[src/rtl/prog_loader.sv]
// Boot loader for the RAT 1024x18 program memory: byte stream in, sequential word writes out.
// Optional trailing XOR checksum byte enabled by defining PROG_LOADER_CHECKSUM_EN.
module prog_loader #(
   parameter int ADDR_W = 10,
   parameter int DEPTH  = 1024
) (
   input  logic              CLK,
   input  logic              RST,
   input  logic              START,
   input  logic [7:0]        RX_DATA,
   input  logic              RX_VALID,
   output logic              RX_READY,
   output logic              WE,
   output logic [ADDR_W-1:0] WADDR,
   output logic [17:0]       WDATA,
   output logic              CPU_RST,
   output logic              BUSY,
   output logic              DONE,
   output logic              ERR
);

   typedef enum logic [3:0] {
      IDLE, CNT_HI, CNT_LO, W_B0, W_B1, W_B2, WRITE,
`ifdef PROG_LOADER_CHECKSUM_EN
      CHK,
`endif
      DONE_S, ERR_S
   } state_t;

   localparam logic [16:0] DEPTH_V = 17'(DEPTH);

   state_t            state_q, state_d;
   logic [15:0]       cnt_q, cnt_d;
   logic [ADDR_W:0]   idx_q, idx_d, idx_inc;
   logic [1:0]        b0_q, b0_d;
   logic [7:0]        b1_q, b1_d;
   logic [17:0]       wdata_q, wdata_d;
   logic [15:0]       n_new;
   logic              acc;
`ifdef PROG_LOADER_CHECKSUM_EN
   logic [7:0]        chk_q, chk_d;
`endif

   always_ff @(posedge CLK) begin
      if (RST) begin
         state_q <= IDLE;
         cnt_q   <= '0;
         idx_q   <= '0;
         b0_q    <= '0;
         b1_q    <= '0;
         wdata_q <= '0;
`ifdef PROG_LOADER_CHECKSUM_EN
         chk_q   <= '0;
`endif
      end else begin
         state_q <= state_d;
         cnt_q   <= cnt_d;
         idx_q   <= idx_d;
         b0_q    <= b0_d;
         b1_q    <= b1_d;
         wdata_q <= wdata_d;
`ifdef PROG_LOADER_CHECKSUM_EN
         chk_q   <= chk_d;
`endif
      end
   end

   // Outputs decode from registered state only, so RX_READY never depends on RX_VALID.
   always_comb begin
      RX_READY = 1'b0;
      BUSY     = 1'b1;
      unique case (state_q)
         CNT_HI, CNT_LO, W_B0, W_B1, W_B2: RX_READY = 1'b1;
`ifdef PROG_LOADER_CHECKSUM_EN
         CHK:                              RX_READY = 1'b1;
`endif
         IDLE, DONE_S, ERR_S:              BUSY     = 1'b0;
         default:                          ;
      endcase
   end

   assign WE      = (state_q == WRITE);
   assign DONE    = (state_q == DONE_S);
   assign ERR     = (state_q == ERR_S);
   assign CPU_RST = BUSY || (state_q == ERR_S);
   assign WADDR   = idx_q[ADDR_W-1:0];
   assign WDATA   = wdata_q;

   assign acc     = RX_VALID && RX_READY;
   assign n_new   = {cnt_q[15:8], RX_DATA};
   assign idx_inc = idx_q + 1'b1;

   always_comb begin
      state_d = state_q;
      cnt_d   = cnt_q;
      idx_d   = idx_q;
      b0_d    = b0_q;
      b1_d    = b1_q;
      wdata_d = wdata_q;
`ifdef PROG_LOADER_CHECKSUM_EN
      chk_d   = chk_q;
      if (acc && state_q != CHK) chk_d = chk_q ^ RX_DATA;
`endif
      case (state_q)
         IDLE, DONE_S, ERR_S: if (START) begin
            state_d = CNT_HI;
            idx_d   = '0;
`ifdef PROG_LOADER_CHECKSUM_EN
            chk_d   = '0;
`endif
         end
         CNT_HI: if (acc) begin
            cnt_d[15:8] = RX_DATA;
            state_d     = CNT_LO;
         end
         CNT_LO: if (acc) begin
            cnt_d[7:0] = RX_DATA;
            state_d    = (n_new == '0 || {1'b0, n_new} > DEPTH_V) ? ERR_S : W_B0;
         end
         W_B0: if (acc) begin
            b0_d    = RX_DATA[1:0];
            state_d = W_B1;
         end
         W_B1: if (acc) begin
            b1_d    = RX_DATA;
            state_d = W_B2;
         end
         W_B2: if (acc) begin
            wdata_d = {b0_q, b1_q, RX_DATA};
            state_d = WRITE;
         end
         WRITE: begin
            idx_d = idx_inc;
            if (32'(idx_inc) == 32'(cnt_q))
`ifdef PROG_LOADER_CHECKSUM_EN
               state_d = CHK;
`else
               state_d = DONE_S;
`endif
            else
               state_d = W_B0;
         end
`ifdef PROG_LOADER_CHECKSUM_EN
         CHK: if (acc) state_d = (RX_DATA == chk_q) ? DONE_S : ERR_S;
`endif
         default: state_d = IDLE;
      endcase
   end

endmodule

[config.mk]
export PLATFORM = ihp-sg13g2
export DESIGN_NAME = prog_loader
export DESIGN_NICKNAME = d
export VERILOG_FILES = /design/src/rtl/prog_loader.sv
export SDC_FILE = /design/constraint.sdc
export NUM_CORES = 1
export LEC_CHECK = 0
export BUFFER_PORTS_ARGS = -buffer_cell sg13g2_buf_2
export CELL_PAD_IN_SITES_DETAIL_PLACEMENT = 0
export CELL_PAD_IN_SITES_GLOBAL_PLACEMENT = 1
export CORE_ASPECT_RATIO = 1.2
export CORE_MARGIN = 20
export CORE_UTILIZATION = 46
export CTS_CLUSTER_SIZE = 8
export DETAILED_ROUTE_END_ITERATION = 8
export PLACE_DENSITY_LB_ADDON = 0.1
export SLEW_MARGIN = 20
export SYNTH_ARGS = -nofsm -noshare
export SYNTH_HDL_FRONTEND = slang
export SYNTH_SLANG_ARGS = --single-unit
[constraint.sdc]
create_clock -name CLK -period 1.5 [get_ports CLK]
set_clock_uncertainty 0.15 [all_clocks]
set_input_delay 0.15 -clock CLK [delete_from_list [all_inputs] [get_ports CLK]]
set_output_delay 0.15 -clock CLK [all_outputs]
set_load 0.03 [all_outputs]
[ihp-sg13g2_excerpts/config.mk]
# From ihp-sg13g2/config.mk (excerpt)
# The design's config.mk overrides what is set with ?=.
export DONT_USE_CELLS += \
sg13g2_lgcp_1 \
sg13g2_sighold \
sg13g2_slgcp_1 \
sg13g2_dfrbp_2
export CORE_MARGIN ?= 17.5
export PLACE_DENSITY ?= 0.65
export MIN_ROUTING_LAYER    ?= Metal2
export MAX_ROUTING_LAYER    ?= Metal5
[ihp-sg13g2_excerpts/tech.lef]
# From ihp-sg13g2/lef/sg13g2_tech.lef (excerpt)
LAYER Metal1
  TYPE ROUTING ;
  DIRECTION HORIZONTAL ;
  PITCH 0.42 ;
  WIDTH 0.16 ;
END Metal1
LAYER Metal2
  TYPE ROUTING ;
  DIRECTION VERTICAL ;
  PITCH 0.48 ;
  WIDTH 0.20 ;
END Metal2
LAYER Metal3
  TYPE ROUTING ;
  DIRECTION HORIZONTAL ;
  PITCH 0.42 ;
  WIDTH 0.20 ;
END Metal3
LAYER Metal4
  TYPE ROUTING ;
  DIRECTION VERTICAL ;
  PITCH 0.48 ;
  WIDTH 0.20 ;
END Metal4
LAYER Metal5
  TYPE ROUTING ;
  DIRECTION HORIZONTAL ;
  PITCH 0.42 ;
  WIDTH 0.20 ;
END Metal5
# From ihp-sg13g2/lef/sg13g2_stdcell.lef (excerpt)
SITE CoreSite
  CLASS CORE ;
  SIZE 0.48 BY 3.78 ;
END CoreSite
[ihp-sg13g2_excerpts/setRC.tcl]
# From ihp-sg13g2/setRC.tcl (excerpt)
# Resistance in kohm and capacitance in pF, per um of wire. Final timing uses extracted values instead.
set_layer_rc -layer Metal2 -resistance 2.53519E-03 -capacitance 1.69121E-04
set_layer_rc -layer Metal3 -resistance 1.54329E-03 -capacitance 1.82832E-04
set_layer_rc -layer Metal4 -resistance 6.31424E-04 -capacitance 1.66454E-04
set_layer_rc -layer Metal5 -resistance 6.84051E-04 -capacitance 8.57431E-05
set_wire_rc -signal -resistance 2.07259E-03 -capacitance 1.73072E-04
set_wire_rc -clock -resistance 2.48603E-03 -capacitance 1.44812E-04
[ihp-sg13g2_excerpts/cells.lib]
/* Parts of the Liberty data used for synthesis and timing (excerpt, values as in the source).
   Cells: for some kinds of gate, the type with the most instances after synthesis of the first run.
   It also covers part of the worst setup path after layout of the first run. Delay tables are given
   for some arcs of that path, cut to the rows and columns near its slews and loads. Other cells,
   attributes and tables are omitted. */
/* ihp-sg13g2/lib/sg13g2_stdcell_typ_1p20V_25C.lib */
library (sg13g2_stdcell_typ_1p20V_25C) {
  delay_model : table_lookup;
  capacitive_load_unit (1,pf);
  leakage_power_unit : "1pW";
  time_unit : "1ns";
  voltage_unit : "1V";
  nom_temperature : 25;
  nom_voltage : 1.2;
  operating_conditions (sg13g2_stdcell_typ_1p20V_25C) {
    process : 1;
    temperature : 25;
    voltage : 1.2;
  }
  lu_table_template (TIMING_DELAY_7x7ds1) {
    variable_1 : input_net_transition;
    variable_2 : total_output_net_capacitance;
  }
  cell (sg13g2_a21oi_1) {
    area : 9.072;
    cell_leakage_power : 114.477;
    pin (Y) {
      direction : "output";
      function : "!((A1*A2)+B1)";
    }
    pin (A1) {
      direction : "input";
      capacitance : 0.00301392;
    }
    pin (A2) {
      direction : "input";
      capacitance : 0.00304949;
    }
    pin (B1) {
      direction : "input";
      capacitance : 0.00287829;
    }
  }
  cell (sg13g2_and3_1) {
    area : 12.7008;
    pin (X) {
      direction : "output";
      function : "(A*B*C)";
      timing () {
        related_pin : "C";
        timing_sense : positive_unate;
        timing_type : combinational;
        cell_rise (TIMING_DELAY_7x7ds1) {
          index_1 ("0.0186, 0.0966, 0.174, 0.3294");
          index_2 ("0.001, 0.0234, 0.039");
          values ( \
            "0.102966, 0.178324, 0.22243", \
            "0.132, 0.208011, 0.252019", \
            "0.152779, 0.230248, 0.274508", \
            "0.18448, 0.264937, 0.309197" \
          );
        }
      }
    }
    pin (A) {
      direction : "input";
      capacitance : 0.00253572;
    }
    pin (B) {
      direction : "input";
      capacitance : 0.00251441;
    }
    pin (C) {
      direction : "input";
      capacitance : 0.00252248;
    }
  }
  cell (sg13g2_buf_2) {
    area : 9.072;
    pin (X) {
      direction : "output";
      function : "A";
      timing () {
        related_pin : "A";
        timing_sense : positive_unate;
        timing_type : combinational;
        cell_fall (TIMING_DELAY_7x7ds1) {
          index_1 ("0.0186, 0.0966");
          index_2 ("0.001, 0.0468");
          values ( \
            "0.0610477, 0.122568", \
            "0.0973287, 0.160149" \
          );
        }
      }
    }
    pin (A) {
      direction : "input";
      capacitance : 0.00261926;
    }
  }
  cell (sg13g2_dfrbpq_1) {
    area : 48.9888;
    cell_leakage_power : 510.516;
    pin (Q) {
      direction : "output";
      function : "IQ";
      timing () {
        related_pin : "CLK";
        timing_sense : non_unate;
        timing_type : rising_edge;
        cell_fall (TIMING_DELAY_7x7ds1) {
          index_1 ("0.0186, 0.0966");
          index_2 ("0.0234, 0.039, 0.0648");
          values ( \
            "0.209118, 0.243731, 0.300859", \
            "0.246853, 0.281603, 0.338701" \
          );
        }
      }
    }
    pin (CLK) {
      direction : "input";
      capacitance : 0.00276968;
    }
    pin (D) {
      direction : "input";
      capacitance : 0.00141962;
    }
    pin (RESET_B) {
      direction : "input";
      capacitance : 0.00508666;
    }
    ff (IQ,IQN) {
      clear : "RESET_B'";
      clocked_on : "CLK";
      next_state : "D";
    }
  }
  cell (sg13g2_nand2_1) {
    area : 7.2576;
    cell_leakage_power : 81.2456;
    pin (Y) {
      direction : "output";
      function : "!(A*B)";
    }
    pin (A) {
      direction : "input";
      capacitance : 0.00288593;
    }
    pin (B) {
      direction : "input";
      capacitance : 0.00297812;
    }
  }
  cell (sg13g2_nor2_1) {
    area : 7.2576;
    pin (Y) {
      direction : "output";
      function : "!(A+B)";
      timing () {
        related_pin : "A";
        timing_sense : negative_unate;
        timing_type : combinational;
        cell_fall (TIMING_DELAY_7x7ds1) {
          index_1 ("0.0186, 0.0966, 0.174");
          index_2 ("0.001, 0.0234, 0.039");
          values ( \
            "0.025147, 0.0766595, 0.111257", \
            "0.0514367, 0.123247, 0.160424", \
            "0.0665129, 0.158645, 0.202051" \
          );
        }
      }
    }
    pin (A) {
      direction : "input";
      capacitance : 0.00304068;
    }
    pin (B) {
      direction : "input";
      capacitance : 0.00291906;
    }
  }
  cell (sg13g2_or2_1) {
    area : 9.072;
    pin (X) {
      direction : "output";
      function : "(A+B)";
      timing () {
        related_pin : "A";
        timing_sense : positive_unate;
        timing_type : combinational;
        cell_fall (TIMING_DELAY_7x7ds1) {
          index_1 ("0.0186, 0.0966, 0.174");
          index_2 ("0.001, 0.0234");
          values ( \
            "0.0927283, 0.157376", \
            "0.122088, 0.187558", \
            "0.142595, 0.209748" \
          );
        }
      }
    }
    pin (A) {
      direction : "input";
      capacitance : 0.00246875;
    }
    pin (B) {
      direction : "input";
      capacitance : 0.00229712;
    }
  }
}
Use of the excerpt's cells after synthesis of the first run
{"cell_type": "dfrbpq_1", "n": 59, "total_area_um2": 2890.3}
{"cell_type": "nand2_1", "n": 59, "total_area_um2": 428.2}
{"cell_type": "a21oi_1", "n": 50, "total_area_um2": 453.6}
{"cell_type": "nor2_1", "n": 18, "total_area_um2": 130.6}
{"cell_type": "buf_2", "n": 5, "total_area_um2": 45.4}
{"cell_type": "and3_1", "n": 2, "total_area_um2": 25.4}
{"cell_type": "or2_1", "n": 1, "total_area_um2": 9.1}
{"cell_type": "other types (23)", "n": 168, "total_area_um2": 1819.7}
{"cell_type": "total", "n": 362, "total_area_um2": 5802.3}

Cell delays on the worst setup path of the routed design of the first run
With extracted wires. A load is pins plus wire; the timer also models wire resistance, so a delay can differ from the table's value at that load.
{"block": "layout_launch", "path_kind": "register to output", "launch_clock_arrival_ns": 0.3237}
{"cell_type": "dfrbpq_1", "arc": "CLK -> Q", "edge_in_out": "rise -> fall", "wire_delay_in_ns": 0.0000, "input_transition_ns": 0.0309, "load_pF": 0.0391, "arc_delay_ns": 0.2491, "t_out_ns": 0.5728}
{"cell_type": "nor2b_2", "arc": "A -> Y", "edge_in_out": "fall -> rise", "wire_delay_in_ns": 0.0008, "input_transition_ns": 0.1250, "load_pF": 0.0180, "arc_delay_ns": 0.1141, "t_out_ns": 0.6877}
{"cell_type": "and3_1", "arc": "C -> X", "edge_in_out": "rise -> rise", "wire_delay_in_ns": 0.0001, "input_transition_ns": 0.1027, "load_pF": 0.0082, "arc_delay_ns": 0.1580, "t_out_ns": 0.8458}
{"cell_type": "nor2_1", "arc": "A -> Y", "edge_in_out": "rise -> fall", "wire_delay_in_ns": 0.0001, "input_transition_ns": 0.0512, "load_pF": 0.0073, "arc_delay_ns": 0.0530, "t_out_ns": 0.8989}
{"cell_type": "or2_1", "arc": "A -> X", "edge_in_out": "fall -> fall", "wire_delay_in_ns": 0.0000, "input_transition_ns": 0.0390, "load_pF": 0.0031, "arc_delay_ns": 0.1064, "t_out_ns": 1.0054}
{"cell_type": "buf_2", "arc": "A -> X", "edge_in_out": "fall -> fall", "wire_delay_in_ns": 0.0000, "input_transition_ns": 0.0280, "load_pF": 0.0328, "arc_delay_ns": 0.1079, "t_out_ns": 1.1132}
{"block": "layout_path_end", "t_arrival_ns": 1.1137, "required_time_ns": 1.2000, "slack_ns": 0.0863}

==> run metrics, run 1 <==
outcome finished, violations left; area of the core 12000 um^2; WS Path Type flop to output pin; Cell Area, Placed 6680 um^2; drt initial violations 100; Hold Path Class flop to flop; htree depth 4; CTS Buf Count 17; Fin Hold WS 0.147 ns; Min-Delay Path Depth 2; final WL 11200 um; diode count 0; Syn. warnings 1; setup tns final 0 ns; Final HPWL DP 8650 um; fillers 632; ranking of synthesized cells by area dfrbpq_1, a21oi_1, nand2_1; num ports 46; Vias 2761; Worst Setup End Kind output pin; reg2reg path depth 6; gr usage total 6.94%; placed cell count 471; Post-Synthesis Cell Area 5800 um^2; final instance count without filler cells 507; max-fanout violation count 1; Syn Inst Count 362; Max clock buf depth 2; Routed Antenna Nets 0; Tot Pwr 4.54 mW; # clock sinks 59; port bufs 45; vias per inst 5.45; worst slew pin tran 0.307 ns; post-synth top area share 49.8%; crit-path max FO 8; peak supply drop 10400 uV; vias in the first global route 2811; Worst EP required 1.20 ns; worst-skew pair later-pin latency 0.32 ns; synthesis-to-layout area growth 26.3%; sequential share of the synthesized area 49.8%; Tapcells 0; Die Wd 143 um; CTS root buffer buf_4; first-pass GRT wire length 17900 um; fmax 707 MHz; failing checks fanout limit; Overflow after GRT 0; Hold Vio Cnt, Final 0; die area 23200 um^2; Cell variety after synth 30; Final Critical Period 1.41 ns; die height 163 um; fin nets 516; Avg Cell Area, Syn 16.0 um^2; Initial Util 48.4%; max-cap viol count 0; final instance area 7330 um^2; #FFs+latches synth 59; DRT Pass-1 Iters 4; max_slew headroom 87.8%; startpoint types flop; max-slew violation count 0; DRC violations left 0; largest net degree at the start of global routing 17; Rows 31; Period Utilization, post-route 94.2%; endpoints failing setup 0; initial antenna violation count 0; CTS tree built; clock-pin slew on the worst setup and hold paths 0.03 ns; Power Density 619 nW/um^2; routed len/inst 22.1 um; RePlAce Congestion 0.488; share of cells above drive strength 1 15.0%; Leakage 328 nW; Worst EP arrival 1.11 ns; dominant cell type by area after synthesis dfrbpq_1
-- synthesized netlist by cell type (all sizes together) --
cell,number
dfrbpq,59
nand2,59
a21oi,50
buf,30
and2,19
mux2,19
nor2,19
o21ai,17
nand2b,15
xnor2,11
inv,9
nand3,6
nand3b,6
nand4,6
nor2b,6
nor3,6
nor4,6
a21o,4
a22oi,3
and4,3
xor2,3
a221oi,2
and3,2
or2,1
tiehi,1
-- placed cells by master, fill, tap and decap left out, types with 18 or more instances in the layout --
master    count
a21oi_1      50
and2_1       19
buf_1        35
buf_2        46
dfrbpq_1     57
mux2_1       19
nand2_1      58
nor2_1       18
tiehi        59
-- per-stage QoR --
stage                     worst slack (ns)  util [%]
after floorplan                      0.200         -
after global placement               0.137      55.8
after detailed placement             0.120      55.8
after CTS                           0.0278      60.9
after global routing              -0.00188      61.2
final                               0.0863      61.2
-- cell families after synthesis --
family	Yosys count	synth area share (%)
compound gates	76	12.4
mux	19	5.94
buf+inv	39	5.03
simple gates	154	23.2
flops	59	49.8
xor+xnor	14	3.50
other cells	1	0.125
-- where the power goes --
group          internal [mW]  switching (mW)
Sequential              2.30          0.0706
Clock                  0.811           0.455
Combinational          0.392           0.511
Total                   3.50            1.04
-- path summary, 6_finish.rpt --
| check | startpoint | end | slack, ns |
|---|---|---|---|
| setup reg to reg | idx_q[3] | state_q[2] | 0.13 |
| hold reg to reg | b0_q[1] | WDATA[17] | 0.15 |
| setup / recovery | state_q[3] | CPU_RST | 0.09 |
| hold / removal | b0_q[1] | WDATA[17] | 0.15 |
-- state kept, by name (all words and copies together), names as in the netlist --
name and flops:
cnt_q 16, idx_q 11, b0_q 2, b1_q 8
state_q 4, WDATA 18
-- timing repair --
| action | in CTS | in global routing |
|---|---|---|
| resized for setup | 5 | 3 |
| setup buffers | 0 | 3 |
| hold endpoints to repair | 34 | 0 |
| hold buffers | 11 | 0 |
| pin swaps | 0 | 1 |
| endpoints found under the setup margin | 2 | 3 |
-- worst max-delay path, cell delays in order (launching register included) --
cell	delay [ns]
dfrbpq_1	0.25
nor2b_2	0.11
and3_1	0.16
nor2_1	0.05
or2_1	0.11
buf_2	0.11
-- routing by layer --
layer	wire (um)	GRT usage (%)	vias up	share of wire [%]
Metal5	0	0	-	0
Metal4	334	0	0	3.0
Metal3	4770	10.5	62	42
Metal2	6130	18.1	1209	55
Metal1	-	-	1490	-
-- cell type report --
class | count | area [um^2] | share of cell area (%)
clock inverters | 5 | 27.2 | 0.371
inverters | 9 | 54.4 | 0.743
multi-input cells | 263 | 2630 | 35.9
repair buffers | 95 | 904 | 12.3
tie cells | 59 | 428 | 5.84
flip-flops and latches | 59 | 2890 | 39.5
clock buffers | 17 | 392 | 5.35
Note: power is estimated with default switching activity, not from simulation.
==> run 2: changes to the inputs <==
Clock period 1.5 ns to 1.6 ns, I/O delays scaled along.
==> run metrics, run 2 (synthesized netlist as in run 1, its figures left out) <==
Metal3 Routed Length 4650 um; CTS Buf Count 17; vias in the first global route 2807; DRT Pass-1 Iters 4; fin nets 508; routed len/inst 22.2 um; fmax 673 MHz; endpoints failing setup 0; setup tns final 0 ns; port bufs 45; drt initial violations 110; share of cells above drive strength 1 14.2%; Worst EP required 1.29 ns; diode count 0; failing checks fanout limit; crit-path max FO 6; Worst EP arrival 1.18 ns; initial antenna violation count 0; die height 163 um; WS Path Type flop to output pin; Tot Pwr 4.23 mW; placed cell count 468; Initial Util 48.4%; Hold Path Class input port to flop; routed wl Metal4 338 um; Period Utilization, post-route 92.9%; final instance area 7210 um^2; outcome finished, violations left; # clock sinks 59; max-fanout violation count 1; worst-skew pair later-pin latency 0.33 ns; worst slew pin tran 0.329 ns; synthesis-to-layout area growth 24.3%; first-pass GRT wire length 17600 um; Power Density 586 nW/um^2; fin util 60.2%; final WL 11100 um; Routed Antenna Nets 0; Overflow after GRT 0; peak supply drop 7010 uV; CTS root buffer buf_4; max_slew headroom 86.9%; vias per inst 5.46; fillers 662; Leakage 329 nW; RSZ-0062 raised after global routing false; CTS tree built; num ports 46; max-slew violation count 0; commonest non-fill, non-tap cells in the layout tiehi, nand2_1, dfrbpq_1, a21oi_1, buf_2; Worst Setup End Kind output pin; startpoint types flop; Hold Vio Cnt, Final 0; die area 23200 um^2; largest net degree at the start of global routing 17; Final Critical Period 1.49 ns; gr usage total 6.87%; Max clock buf depth 2; Die Wd 143 um; Tapcells 0; Rows 31; final instance count without filler cells 499; DRC violations left 0; max reg flops 18; Vias 2727; RePlAce Congestion 0.487; htree depth 4; Final HPWL DP 8460 um; clock-pin slew on the worst setup and hold paths 0.03 ns; max-cap viol count 0; area of the core 12000 um^2; Cell Area, Placed 6640 um^2; wl on Metal2 6060 um
-- run 2: final cells by class --
class	count	area, um^2	share of cell area, %
clock buffer	17	392	5.43
clock inverter	5	27.2	0.377
inverter	9	50.8	0.704
multi-input combinational	263	2620	36.3
sequential	59	2890	40.1
tie	59	428	5.94
timing repair buffer	87	804	11.1
-- run 2: worst max-delay path: stages, from the launching register on --
cell,delay (ns)
dfrbpq_2,0.21
nor2b_2,0.13
buf_1,0.10
and3_1,0.14
nor2_1,0.05
or2_1,0.11
buf_2,0.11
-- run 2: timing repair --
| item | CTS | global route |
|---|---|---|
| endpoints found under the hold margin | 37 | 0 |
| setup buffers | 0 | 0 |
| resized for setup | 1 | 3 |
| hold buffers | 9 | 0 |
| endpoints found under the setup margin | 1 | 2 |
-- run 2: power by group --
part	switching (mW)	internal, mW
logic	0.469	0.349
clock network	0.431	0.761
registers	0.0653	2.15
-- run 2: final timing paths --
check                  start    endpoint  slack [ns]  depth (start not counted)
setup / recovery  state_q[1]     CPU_RST        0.11                          6
hold / removal      RX_VALID  state_q[3]       0.008                          4
hold reg to reg     WDATA[9]    WDATA[9]        0.15                          2
setup reg to reg    idx_q[3]  state_q[2]        0.17                          6
-- run 2: layer usage --
metal	vias to the layer above	share of wire [%]	global-route usage (%)
Metal5	-	0.29	0
Metal4	2	3.0	0
Metal3	46	42	10.5
Metal2	1198	55	17.8
Metal1	1481	-	-
-- run 2: through the flow --
step	hold slack, ns	setup slack (ns)
3_5_place_dp	0.142	0.167
4_1_cts	0.00657	0.0240
3_3_place_gp	0.137	0.201
2_1_floorplan	0.116	0.300
6_report	0.00814	0.114
5_1_grt	0.0257	0.00668
